**config.mk**
```make
export PLATFORM = asap7
export DESIGN_NAME = onehot_replay_decoder
export DESIGN_NICKNAME = d
export VERILOG_FILES = /design/src/rtl/onehot_replay_decoder.sv
export SDC_FILE = /design/constraint.sdc
export NUM_CORES = 1
export LEC_CHECK = 0
export BUFFER_PORTS_ARGS = -buffer_cell BUFx3_ASAP7_75t_R
export CORE_ASPECT_RATIO = 0.9
export CORE_UTILIZATION = 53
export CORNER = TC
export CTS_BUF_LIST = BUFx4_ASAP7_75t_R
export CTS_CLUSTER_SIZE = 25
export DETAILED_ROUTE_END_ITERATION = 12
export PLACE_DENSITY = 0.75
export SLEW_MARGIN = 20
export SYNTH_ARGS = -nofsm -noshare
export SYNTH_HDL_FRONTEND = slang
export SYNTH_SLANG_ARGS = --single-unit
```
**constraint.sdc**
```tcl
# times in ps, capacitances in fF
create_clock -name clk -period 340 [get_ports clk]
set_input_delay 17 -clock clk [delete_from_list [all_inputs] [get_ports clk]]
set_output_delay 17 -clock clk [all_outputs]
set_load 1 [all_outputs]
```
**src/rtl/onehot_replay_decoder.sv**
```systemverilog
// onehot_replay_decoder: buffers 3-bit codes (or "none" markers) in a FIFO
// and replays each as a registered one-hot strobe held HOLD cycles, GAP idle.
module onehot_replay_decoder #(
    parameter int CODE_W = 3,
    parameter int DEPTH  = 4,
    parameter int HOLD   = 2,
    parameter int GAP    = 1,
    localparam int OUT_W = 2 ** CODE_W,
    localparam int CNT_W = $clog2(DEPTH) + 1
) (
    input  logic              clk,
    input  logic              rst,
    input  logic              in_valid,
    input  logic [CODE_W-1:0] in_code,
    input  logic              in_none,
    output logic              in_ready,
    output logic [OUT_W-1:0]  out_onehot,
    output logic [CODE_W-1:0] out_code,
    output logic              out_active,
    output logic              out_none,
    output logic [CNT_W-1:0]  fifo_count,
    output logic              overflow
);

    localparam int PTR_W = $clog2(DEPTH);
    localparam int TMAX  = (HOLD > GAP) ? HOLD : GAP;
    localparam int TMR_W = (TMAX > 1) ? $clog2(TMAX) : 1;

    localparam logic [TMR_W-1:0] HOLD_M1 = TMR_W'(HOLD - 1);
    localparam logic [TMR_W-1:0] GAP_M1  = (GAP > 0) ? TMR_W'(GAP - 1) : '0;
    localparam bit               GAP_EN  = (GAP > 0);
    localparam logic [CNT_W-1:0] FULL_N  = CNT_W'(DEPTH);

    localparam logic [1:0] ST_IDLE  = 2'd0;
    localparam logic [1:0] ST_DRIVE = 2'd1;
    localparam logic [1:0] ST_GAP   = 2'd2;

    logic [CODE_W:0]     mem_q [DEPTH];
    logic [PTR_W-1:0]    wr_q, rd_q;
    logic [CNT_W-1:0]    cnt_q, cnt_d;
    logic [1:0]          state_q, state_d;
    logic [TMR_W-1:0]    tmr_q, tmr_d;
    logic                ovf_q;
    logic [OUT_W-1:0]    onehot_q;
    logic [CODE_W-1:0]   code_q;
    logic                active_q, none_q;

    logic full, empty, push, pop, load, clear;
    logic [CODE_W:0]   head;
    logic              head_none;
    logic [CODE_W-1:0] head_code;

    assign full      = (cnt_q == FULL_N);
    assign empty     = (cnt_q == '0);
    assign push      = in_valid && !full;
    assign head      = mem_q[rd_q];
    assign head_none = head[CODE_W];
    assign head_code = head[CODE_W-1:0];

    assign in_ready   = !full;
    assign fifo_count = cnt_q;
    assign overflow   = ovf_q;
    assign out_onehot = onehot_q;
    assign out_code   = code_q;
    assign out_active = active_q;
    assign out_none   = none_q;

    // Next-state logic: pop a new entry whenever a hold/gap slot expires.
    always_comb begin
        state_d = state_q;
        tmr_d   = tmr_q;
        pop     = 1'b0;
        load    = 1'b0;
        clear   = 1'b0;
        unique case (state_q)
            ST_IDLE: begin
                if (!empty) begin
                    pop     = 1'b1;
                    load    = 1'b1;
                    tmr_d   = HOLD_M1;
                    state_d = ST_DRIVE;
                end
            end
            ST_DRIVE: begin
                if (tmr_q != '0) begin
                    tmr_d = tmr_q - 1'b1;
                end else if (GAP_EN) begin
                    tmr_d   = GAP_M1;
                    clear   = 1'b1;
                    state_d = ST_GAP;
                end else if (!empty) begin
                    pop   = 1'b1;
                    load  = 1'b1;
                    tmr_d = HOLD_M1;
                end else begin
                    clear   = 1'b1;
                    state_d = ST_IDLE;
                end
            end
            ST_GAP: begin
                if (tmr_q != '0) begin
                    tmr_d = tmr_q - 1'b1;
                end else if (!empty) begin
                    pop     = 1'b1;
                    load    = 1'b1;
                    tmr_d   = HOLD_M1;
                    state_d = ST_DRIVE;
                end else begin
                    state_d = ST_IDLE;
                end
            end
            default: begin
                clear   = 1'b1;
                tmr_d   = '0;
                state_d = ST_IDLE;
            end
        endcase
    end

    // Occupancy tracks push/pop; simultaneous push and pop leave it unchanged.
    always_comb begin
        cnt_d = cnt_q;
        unique case ({push, pop})
            2'b10:   cnt_d = cnt_q + 1'b1;
            2'b01:   cnt_d = cnt_q - 1'b1;
            default: cnt_d = cnt_q;
        endcase
    end

    // FIFO storage is not reset; only pointers and count define validity.
    always_ff @(posedge clk) begin
        if (push) begin
            mem_q[wr_q] <= {in_none, in_code};
        end
    end

    // Pointers, count, FSM, timer and the sticky overflow flag.
    always_ff @(posedge clk) begin
        if (rst) begin
            wr_q    <= '0;
            rd_q    <= '0;
            cnt_q   <= '0;
            state_q <= ST_IDLE;
            tmr_q   <= '0;
            ovf_q   <= 1'b0;
        end else begin
            if (push) wr_q <= wr_q + 1'b1;
            if (pop)  rd_q <= rd_q + 1'b1;
            cnt_q   <= cnt_d;
            state_q <= state_d;
            tmr_q   <= tmr_d;
            if (in_valid && full) ovf_q <= 1'b1;
        end
    end

    // Registered strobe outputs; a none-entry drives active with zero strobe.
    always_ff @(posedge clk) begin
        if (rst) begin
            onehot_q <= '0;
            code_q   <= '0;
            active_q <= 1'b0;
            none_q   <= 1'b0;
        end else if (load) begin
            onehot_q <= head_none ? '0 : (OUT_W'(1) << head_code);
            code_q   <= head_none ? '0 : head_code;
            active_q <= 1'b1;
            none_q   <= head_none;
        end else if (clear) begin
            onehot_q <= '0;
            code_q   <= '0;
            active_q <= 1'b0;
            none_q   <= 1'b0;
        end
    end

endmodule

```
======== Word level (Yosys, flattened, before mapping) ========
Memories as Yosys holds them, arrays and structs flattened. A register that Yosys moved wholly into a read port is not among the register bits.
Cells that the tools add are included.
word-level totals
  latch bits .............................. 0
  input bits .............................. 7
  word-level logic and storage cells ...... 62
  bits in read-only memories .............. 0
  memory bits (writable) .................. 16
  output and inout port bits .............. 18
  memories ................................ 1
  flip-flop bits (word level) ............. 24
cells by class
  order comparisons ....................... 0
  bitwise logic cells ..................... 0
  multiply operators ...................... 0
  div/mod/pow operators ................... 0
  muxes and demuxes ....................... 28
  add/subtract/negate cells ............... 5
  equality and inequality tests ........... 8
  reductions and logical operators ........ 9
  shift operators ......................... 1
memory list
  memory  words  width  rd ports  clocked after Yosys merged registers in  wr ports  RTL line  source
  mem_q   4      4      1         1                                        1         38        logic [CODE_W:0] mem_q [DEPTH];
operators by type and width
  operator               number
  $mux W8                3
  $mux W1                12
  $mux W2                5
  $mux W3                3
  $shl A1 B3 Y8 const A  1
  $ne A2 B2 Y1 const B   3
  $pmux W2 S3            1
  $pmux W3 S2            1
  $add A2 B1 Y2 const B  2
  $eq A2 B1 Y1 const B   2
  $eq A2 B2 Y1 const B   2
  $pmux W1 S2            2
  $reduce_bool A2 Y1     2
  $add A3 B1 Y3 const B  1
  $eq A3 B3 Y1 const B   1
  $logic_not A3 Y1       1
  $pmux W1 S3            1
  $reduce_and A3 Y1      1
  $sub A3 B1 Y3 const B  1
  $logic_and A1 B1 Y1    2
  $logic_not A2 Y1       1
  $reduce_or A2 Y1       1
  $logic_not A1 Y1       1
  $sub A1 B1 Y1 const B  1

======== Logic depth before layout (Yosys ltp) ========
Gate-level depths: netlist of run 1.
  depth in word-level cells ............... 6
  depth in mapped cells ................... 8
  mapped depth without buffers ............ 5

======== Worst setup path after synthesis of run 1 ========
OpenSTA, ideal clock, no wires.
  kind .................................... flip-flop to flip-flop
  start point ............................. reg cnt_q[2] (netlist: fifo_count[2])
  end point ............................... reg onehot_q[2] (netlist: out_onehot[2])
  cell stages (with the launch flop) ...... 7
  required time ........................... 319.4 ps
  arrival ................................. 260.6 ps
  path slack .............................. 58.8 ps
  library setup time ...................... 20.6 ps
  cells stage by stage .................... DFFHQNx1 -> AND3x1 -> OR2x2 -> BUFx6f -> OR5x1 -> OR5x1 -> NAND2x2
on the way
  longest elaborated chain between the ends .. 5
  elaborated cells on any way between the ends .. 6
  classes of those cells .................. mux: 4; reduce/logical: 2
ends and longest elaborated chain
  what                                           RTL line  source
  from (decl)                                    40        logic [CNT_W-1:0] cnt_q, cnt_d;
  from (signal assigned)                         149       cnt_q <= cnt_d;
  $logic_not A3 Y1 *                             54        assign empty = (cnt_q == '0);
  $mux W1 *                                      77, 103
  $mux W1                                        101       if (tmr_q != '0) begin
  $pmux W1 S2 *                                  75        unique case (state_q)
  $mux W8 or $reduce_bool A2 Y1 (tied branches)  --
  to (signal assigned)                           164       onehot_q <= head_none ? '0 : (OUT_W'(1) << head_code);
  to (decl)                                      44        logic [OUT_W-1:0] onehot_q;
Every way passes the cells marked *; elsewhere a longest branch is shown, timed or not.
A chain may end at the register's enable or synchronous reset.

==> reports/qor.txt, run 1 <==
Setup Skew -> 3.17 ps
Leak Pwr -> 28.4 nW
syn avg cell area -> 0.130 sq um
CP arrival -> 335 ps
TritonCTS Sinks -> 42
Setup crit end -> out_onehot[2]$_SDFFE_PP0P_
clk root buf -> BUFx4
Yosys cell types -> 28
ant diodes -> 0
port buffer count -> 24
Die Height -> 8.93 um
RSZ-0062 raised after global routing -> no
vias in the first global route -> 1,783
post-layout util -> 62.6%
Layout area overhead -> 14.6%
Final Slew Violations -> 0
# nets final -> 258
Crit-path slowest cell -> DFFHQNx1
hold_buf cts -> 10
Worst Path Required -> 384 ps
final WL -> 433 um
VDD IR max -> 3970 uV
worst r2r dst -> out_onehot[2]$_SDFFE_PP0P_
Seq cells post-synth -> 42
DRC -> 0
Seq/Total Area, Yosys -> 43.3%
Die X -> 9.70 um
Crit path top cell by count -> OR5x1
placer congestion estimate -> 0.494
CTS tree -> done
Slew @ Worst Pin -> 119 ps
fmax -> 3440 MHz
CP max stage delay -> 98 ps
min Tclk post-route -> 291 ps
final period utilization -> 85.5%
share of cells above drive strength 1 -> 36.9%
Syn Inst Count -> 218
mean routed wirelength per cell -> 1.43 um
core box area -> 51.8 sq um
yosys warns -> 1
Syn Nets -> 225
startpoint types -> flip-flop
Slew HR -> 62.8%
worst r2r path cells -> 5
final setup fails -> 0
DR pass1 iterations -> 4
CP endpoint kind -> flip-flop
maximum buffer depth of the clock tree -> 2
power density cells -> 17,200 nW/um^2
Mapped Area -> 28.3 sq um
critical path peak fanout -> 13
row count -> 25
commonest non-fill, non-tap cell in the layout -> DFFHQNx1
status -> completed
Starting Density -> 54.6%
worst min-delay path category -> input port to flip-flop
Fin Hold WS -> 1.17 ps
HPWL after DPL -> 316 um
critical-path cell list -> NAND2x1 -> OA211x2 -> OR5x1 -> OR5x1 -> NAND2x2
gr usage total -> 6.57%
Clock Latency Late Sink -> 56 ps
TNS Setup -> 0 ps
H-tree depth -> 2
Clock transition at path regs -> 24 ps
max-cap viol count -> 0
die area -> 86.6 sq um
most frequent cells in the layout -> 42 x DFFHQNx1, 33 x INVx1, 26 x BUFx3
Top Ports -> 25
largest net degree at the start of global routing -> 20
Fin. Hold Viols -> 0
Post-CTS Setup Bufs -> 0
Starting DRT DRC Count -> 30
Via Count -> 1,883
Setup CP Type -> flip-flop to flip-flop
global-route wire length before repair -> 747 um
Register-to-Register Setup Slack -> 49 ps
Via density -> 6.24
GR Overflow Total -> 0
fill count -> 285
post-CTS sizing -> 0
cts bufs inserted -> 5
Routed Antenna Nets -> 0
[cell type report]
class / instances / area, sq um / area share (%)
Clock buffer: 6 / 0.612 / 1.89
Clock inverter: 2 / 0.117 / 0.360
Inverter: 33 / 1.44 / 4.46
Timing Repair Buffer: 38 / 3.15 / 9.72
Tap cell: 50 / 1.46 / 4.50
Multi-Input combinational cell: 131 / 13.4 / 41.3
Sequential cell: 42 / 12.2 / 37.8
[cell families (layout without fill, tap and decap cells)]
group	after synthesis	after routing	synth area share, %
compound gates	51	51	20.2
buf+inv	45	79	9.39
xor+xnor	5	5	2.84
simple gates	75	75	24.2
flops	42	42	43.3
[through the flow]
step	instances	instance area, sq um	setup slack (ps)	power, mW
finish	302	32.4	49.2	0.558
detailed placement	282	30.8	46.6	0.482
CTS	300	32.3	48.3	0.559
global route	302	32.4	40.9	0.577
floorplan	218	28.3	58.8	0.459
global placement	282	30.8	50.7	0.480
[synth_stat cells]
| library cell | n | area share, % |
|---|---|---|
| OAI22x1 | 3 | 1.5 |
| NOR3x1 | 1 | 0.57 |
| INVx1 | 33 | 5.1 |
| OAI21x1 | 2 | 0.83 |
| AO22x1 | 1 | 0.46 |
| OA21x2 | 21 | 7.6 |
| AOI21x1 | 4 | 1.7 |
| XOR2x2 | 1 | 0.57 |
| AOI211x1 | 1 | 0.62 |
| AND2x2 | 6 | 1.9 |
| OA211x2 | 10 | 4.1 |
| AND4x1 | 2 | 0.72 |
| BUFx4f | 1 | 0.41 |
| NAND2x2 | 1 | 0.52 |
| AND3x1 | 8 | 2.5 |
| AO32x1 | 4 | 1.7 |
| AOI22x1 | 1 | 0.52 |
| XNOR2x2 | 4 | 2.3 |
| AO21x1 | 4 | 1.2 |
| DFFHQNx1 | 42 | 43 |
| OR4x1 | 1 | 0.36 |
| OR2x2 | 4 | 1.2 |
| BUFx2 | 7 | 1.8 |
| NAND2x1 | 25 | 7.7 |
| BUFx6f | 4 | 2.1 |
| OR5x1 | 4 | 1.7 |
| OR3x1 | 11 | 3.4 |
| NOR2x1 | 12 | 3.7 |
[worst max-delay path: cells and delay by family (launching register included)]
| kind | cells | cell delay [ps] |
|---|---|---|
| and+or+nand+nor | 4 | 137 |
| AOI/OAI and AO/OA | 1 | 43 |
| DFF | 1 | 98 |
[sequential cells by signal (all words and copies together), names as in the netlist, named ones only]
register	count
overflow	1
out_none	1
tmr_q	1
mem_q	16
out_onehot	8
out_active	1
state_q	2
wr_q	2
fifo_count	3
rd_q	2
out_code	3
[routing by layer]
metal | vias to the layer above | GRT usage [%] | wire [um]
M1 | 787 | - | -
M2 | 996 | 15.4 | 188
M3 | 82 | 12.4 | 197
M4 | 18 | 2.52 | 36
M5 | 0 | 1.71 | 11
M6 | 0 | 0 | 0
M7 | - | 0 | 0
[power by group]
part           leakage [nW]  internal [mW]  switching (mW)
Sequential             9.39          0.212          0.0338
Combinational          18.2          0.115           0.117
Clock                 0.819         0.0334          0.0467
[how the worst min path moves through the flow]
stage | start | to | cells past startpoint
floorplan | in_code[0] | mem_q[1][0]$_DFFE_PP_ | 1
global placement | rst | state_q[0]$_SDFFE_PP0P_ | 2
detailed placement | rst | state_q[0]$_SDFFE_PP0P_ | 2
CTS | in_code[0] | mem_q[0][0]$_DFFE_PP_ | 3
global route | in_code[1] | mem_q[2][1]$_DFFE_PP_ | 3
finish | in_code[2] | mem_q[1][2]$_DFFE_PP_ | 3
No activity file was read; power rests on OpenSTA's default activity.
==> run 2, diff against run 1 <==
MAX_ROUTING_LAYER = M5   (was unset)
==> reports/qor.txt, run 2 (synthesized netlist as in run 1, its figures left out) <==
# nets final -> 258 (unchanged)
Via Count -> 1,853 (-1.6%)
Final Slew Violations -> 0 (unchanged)
final period utilization -> 85.5% (about the same)
min Tclk post-route -> 291 ps (-0.244 ps)
critical path peak fanout -> 13 (unchanged)
port buffer count -> 24 (unchanged)
worst min-delay path category -> input port to flip-flop
M4 Wirelength -> 27 um (-25%)
Starting DRT DRC Count -> 44 (+47%)
dpl cell area -> 30.8 sq um (unchanged)
Slew HR -> 62.4% (-0.41 points)
M2 WL -> 203 um (+8.0%)
Top Ports -> 25 (unchanged)
mean routed wirelength per cell -> 1.43 um (-0.46%)
fill count -> 298 (+4.6%)
most frequent cells in the layout -> 42 x DFFHQNx1, 33 x INVx1, 26 x BUFx3
combinational share of power -> 41.6% (about the same)
power share of the clock group -> 14.3% (about the same)
Setup Skew -> 3.60 ps (+0.427 ps)
vias in the first global route -> 1,770 (-0.73%)
Die X -> 9.70 um (unchanged)
CTS tree -> done
fmax -> 3440 MHz (about the same)
Worst Path Required -> 384 ps (about the same)
status -> completed
Slew @ Worst Pin -> 120 ps (+1.30 ps)
Int Pwr -> 0.361 mW (about the same)
gr usage total -> 8.45% (+1.9 points)
max reg flops -> 16 (unchanged)
VDD IR max -> 3670 uV (-7.6%)
largest net degree at the start of global routing -> 20 (unchanged)
largest register by flop count -> mem_q
Leak Pwr -> 28.4 nW (unchanged)
Switching Fraction -> 35.3% (about the same)
power density cells -> 17,200 nW/um^2 (about the same)
share of cells above drive strength 1 -> 36.9% (unchanged)
core box area -> 51.8 sq um (unchanged)
H-tree depth -> 2 (unchanged)
Tot Pwr -> 0.558 mW (about the same)
DR pass1 iterations -> 3 (-1)
sequential share of power -> 44.1% (about the same)
TNS Setup -> 0 ps (unchanged)
row count -> 25 (unchanged)
Setup CP Type -> flip-flop to flip-flop
DRC -> 0 (unchanged)
HPWL after DPL -> 319 um (+1.1%)
Layout area overhead -> 14.6% (unchanged)
CP endpoint kind -> flip-flop
final setup fails -> 0 (unchanged)
startpoint types -> flip-flop
max-cap viol count -> 0 (unchanged)
Clock transition at path regs -> 24 ps (about the same)
final instance area -> 32.4 sq um (unchanged)
die area -> 86.6 sq um (unchanged)
global-route wire length before repair -> 744 um (-0.40%)
placer congestion estimate -> 0.539 (+9.0%)
final WL -> 431 um (-0.46%)
Starting Density -> 54.6% (unchanged)
Via density -> 6.14 (-1.6%)
ant diodes -> 0 (unchanged)
Fin. Hold Viols -> 0 (unchanged)
maximum buffer depth of the clock tree -> 2 (unchanged)
GR Overflow Total -> 0 (unchanged)
TritonCTS Sinks -> 42 (unchanged)
M3 WL post-DR -> 188 um (-4.6%)
CP arrival -> 335 ps (about the same)
Die Height -> 8.93 um (unchanged)
commonest non-fill, non-tap cell in the layout -> DFFHQNx1
clk root buf -> BUFx4
Routed Antenna Nets -> 0 (unchanged)
Clock Latency Late Sink -> 56 ps (about the same)
post-CTS sizing -> 0 (unchanged)
cts bufs inserted -> 5 (unchanged)
Net Sw Power -> 0.197 mW (about the same)
RSZ-0062 raised after global routing -> no
==> run 2: cell counts in the layout (fill, tap and decap cells not counted) <==
Identical to the previous run, type by type.
==> run 2: stage by stage <==
step / hold slack (ps) / instances / utilization [%] / setup WS, ps
after detailed placement: 43.1 / 282 / 59.5 / 48.0
after floorplan: 25.2 / 218 / - / 58.8
after global routing: 0.222 / 302 / 62.6 / 41.9
after global placement: 43.2 / 282 / 59.5 / 50.6
after CTS: 0.559 / 300 / 62.3 / 49.7
final: 1.29 / 302 / 62.6 / 49.5
==> run 2: final cells by class <==
cell class | instances | area [sq um] | share of cell area (%)
Inverter | 33 | 1.44 | 4.46
Tap cell | 50 | 1.46 | 4.50
Timing Repair Buffer | 38 | 3.15 | 9.72
Clock inverter | 2 | 0.117 | 0.360
Multi-Input combinational cell | 131 | 13.4 | 41.3
Sequential cell | 42 | 12.2 | 37.8
Clock buffer | 6 | 0.612 | 1.89
==> run 2: what timing repair did <==
| item | CTS | global route |
|---|---|---|
| setup buffers | 0 | 0 |
| hold endpoints to repair | 25 | 5 |
| hold buffers | 10 | 2 |
==> run 2: power groups by stage <==
stage / clock network, mW / registers [mW] / logic (mW)
finish: 0.0799 / 0.246 / 0.232
global route: 0.0844 / 0.249 / 0.244
CTS: 0.0805 / 0.246 / 0.232
detailed placement: 0 / 0.253 / 0.229
global placement: 0 / 0.253 / 0.227
floorplan: 0 / 0.245 / 0.214
==> run 2: worst paths after layout <==
path / start / end / slack (ps) / depth (start not counted)
worst max-delay path: flip-flop / out_onehot[2]$_SDFFE_PP0P_ / 49 / 5
worst min-delay path: in_code[2] / mem_q[1][2]$_DFFE_PP_ / 1 / 3
worst max register to register: flip-flop / out_onehot[2]$_SDFFE_PP0P_ / 49 / 5
worst min register to register: out_onehot[2]$_SDFFE_PP0P_ / out_onehot[2]$_SDFFE_PP0P_ / 64 / 2
==> run 2: worst max-delay path: stages (launching register included) <==
cell	delay (ps)
DFFHQNx1	98
NAND2x1	15
OA211x2	43
OR5x1	52
OR5x1	55
NAND2x2	15
==> run 2: layer usage <==
metal | global-route usage (%) | vias to the layer above | share of wire, %
M7 | - | - | 0
M6 | - | 0 | 0
M5 | 1.81 | 0 | 3.0
M4 | 2.29 | 16 | 6.3
M3 | 12.0 | 83 | 44
M2 | 15.6 | 967 | 47
M1 | - | 787 | -
==> run 3, diff against run 2 <==
ABC_AREA = 0   (was unset)
CORE_ASPECT_RATIO = unset   (was 0.9)
==> reports/qor.txt, run 3 (synthesized netlist as in run 1, its figures left out) <==
status -> completed
die area -> 86.5 sq um (about the same)
CP max stage delay -> 71 ps (-28 ps)
Crit path max-delay family -> simple AND/OR/NAND/NOR gates
CP endpoint kind -> flip-flop
Layout area overhead -> 15.0%
DRC -> 0 (unchanged)
min Tclk post-route -> 282 ps (-8.12 ps)
Slew HR -> 62.2% (-0.21 points)
post-CTS sizing -> 0 (unchanged)
Starting Density -> 55.7% (+1.0 points)
startpoint types -> flip-flop
CP arrival -> 327 ps (-8 ps)
Setup CP Type -> flip-flop to flip-flop
gr usage total -> 8.41% (-0.041 points)
Setup Skew -> 3.22 ps (-0.379 ps)
CTS tree -> done
power density cells -> 16,900 nW/um^2 (-1.6%)
GR Overflow Total -> 0 (unchanged)
VDD IR max -> 3100 uV (-15%)
Slew @ Worst Pin -> 121 ps (+0.657 ps)
HPWL after DPL -> 304 um (-4.7%)
Final Slew Violations -> 0 (unchanged)
vias in the first global route -> 1,701 (-3.9%)
Via Count -> 1,837 (-0.86%)
port buffer count -> 24 (unchanged)
TritonCTS Sinks -> 42 (unchanged)
Worst Path Required -> 384 ps (about the same)
mean routed wirelength per cell -> 1.37 um (-4.0%)
Die X -> 9.30 um (-4.1%)
Routed Antenna Nets -> 0 (unchanged)
clk root buf -> BUFx4
hold_buf cts -> 11 (+1)
global-route wire length before repair -> 739 um (-0.67%)
Tot Pwr -> 0.550 mW (-1.3%)
Die Height -> 9.30 um (+4.2%)
worst min-delay path category -> input port to flip-flop
Clock transition at path regs -> 22 ps (about the same)
# nets final -> 260 (+0.78%)
worst slack at placement -> 56.1 ps (+8.13 ps)
Leak Pwr -> 28.4 nW (+0.15%)
Via density -> 6.02 (-1.8%)
CP bufs+invs -> 0 (unchanged)
post-layout util -> 64.0% (+1.4 points)
grt M4 use -> 2.77% (+0.48 points)
Clock Latency Late Sink -> 56 ps (about the same)
core box area -> 50.8 sq um (-1.9%)
TNS Setup -> 0 ps (unchanged)
commonest non-fill, non-tap cell in the layout -> DFFHQNx1
final period utilization -> 83.1% (-2.4 points)
ant diodes -> 0 (unchanged)
Post-CTS Setup Bufs -> 0 (unchanged)
RSZ-0062 raised after global routing -> no
Fin. Hold Viols -> 0 (unchanged)
maximum buffer depth of the clock tree -> 2 (unchanged)
max reg flops -> 16 (unchanged)
fmax -> 3540 MHz (+2.9%)
Crit-path slowest cell -> DFFHQNx1
max-cap viol count -> 0 (unchanged)
Starting DRT DRC Count -> 14 (-68%)
Top Ports -> 25 (unchanged)
placer congestion estimate -> 0.542 (+0.50%)
row count -> 26 (+4.0%)
H-tree depth -> 2 (unchanged)
most frequent cells in the layout -> 42 x DFFHQNx1, 33 x INVx1, 26 x BUFx3
critical-path cell list -> AND3x1 -> OR2x2 -> OR5x1 -> OR5x1 -> NAND2x2
worst setup margin -> 57.6 ps (+8.12 ps)
grt M2 use -> 15.1% (-0.47 points)
M3 usage -> 11.7% (-0.29 points)
largest net degree at the start of global routing -> 20 (unchanged)
critical path peak fanout -> 8 (-5)
Crit path top cell by count -> OR5x1
share of cells above drive strength 1 -> 37.2% (+0.25 points)
final WL -> 418 um (-3.0%)
final setup fails -> 0 (unchanged)
DR pass1 iterations -> 2 (-1)
largest register by flop count -> mem_q
cts bufs inserted -> 5 (unchanged)
Top Usage Layer GRT -> M2
[run 3: routing by layer]
layer,vias up,wire length [um]
M7,-,0
M1,790,-
M2,959,181
M5,0,13
M3,69,195
M4,19,28
M6,0,0
[run 3: path summary, 6_finish.rpt]
path                                                 start                          to  slack, ps  depth (start not counted)
worst min-delay path                              in_valid       overflow$_SDFFE_PP0P_         10                          4
worst max register to register  fifo_count[2]$_SDFFE_PP0P_  out_onehot[2]$_SDFFE_PP0P_         58                          5
worst min register to register  out_onehot[7]$_SDFFE_PP0P_  out_onehot[7]$_SDFFE_PP0P_         65                          2
worst max-delay path            fifo_count[2]$_SDFFE_PP0P_  out_onehot[2]$_SDFFE_PP0P_         58                          5
[run 3: per-stage QoR]
| step | hold slack, ps | instance area (sq um) | cells |
|---|---|---|---|
| floorplan | 25.2 | 28.3 | 218 |
| global placement | 42.5 | 30.9 | 284 |
| detailed placement | 42.5 | 30.9 | 284 |
| CTS | 0.0524 | 32.3 | 302 |
| global route | 9.44 | 32.5 | 305 |
| finish | 9.84 | 32.5 | 305 |
[run 3: worst reg2reg max path, stage delays in order, from the launching register on]
cell	delay, ps
DFFHQNx1	71
AND3x1	36
OR2x2	42
OR5x1	52
OR5x1	55
NAND2x2	15
[run 3: layout make-up]
class,instances,area [sq um]
clock buffers,5,0.510
clock inverters,2,0.131
fillers,282,18.3
inverters,33,1.44
multi-input cells,131,13.4
flip-flops and latches,42,12.2
well taps,52,1.52
repair buffers,40,3.30
[run 3: report_power, final]
| part | internal (mW) | switching (mW) | total, mW |
|---|---|---|---|
| Combinational | 0.116 | 0.116 | 0.231 |
| Sequential | 0.212 | 0.0325 | 0.244 |
| Clock | 0.0287 | 0.0459 | 0.0747 |
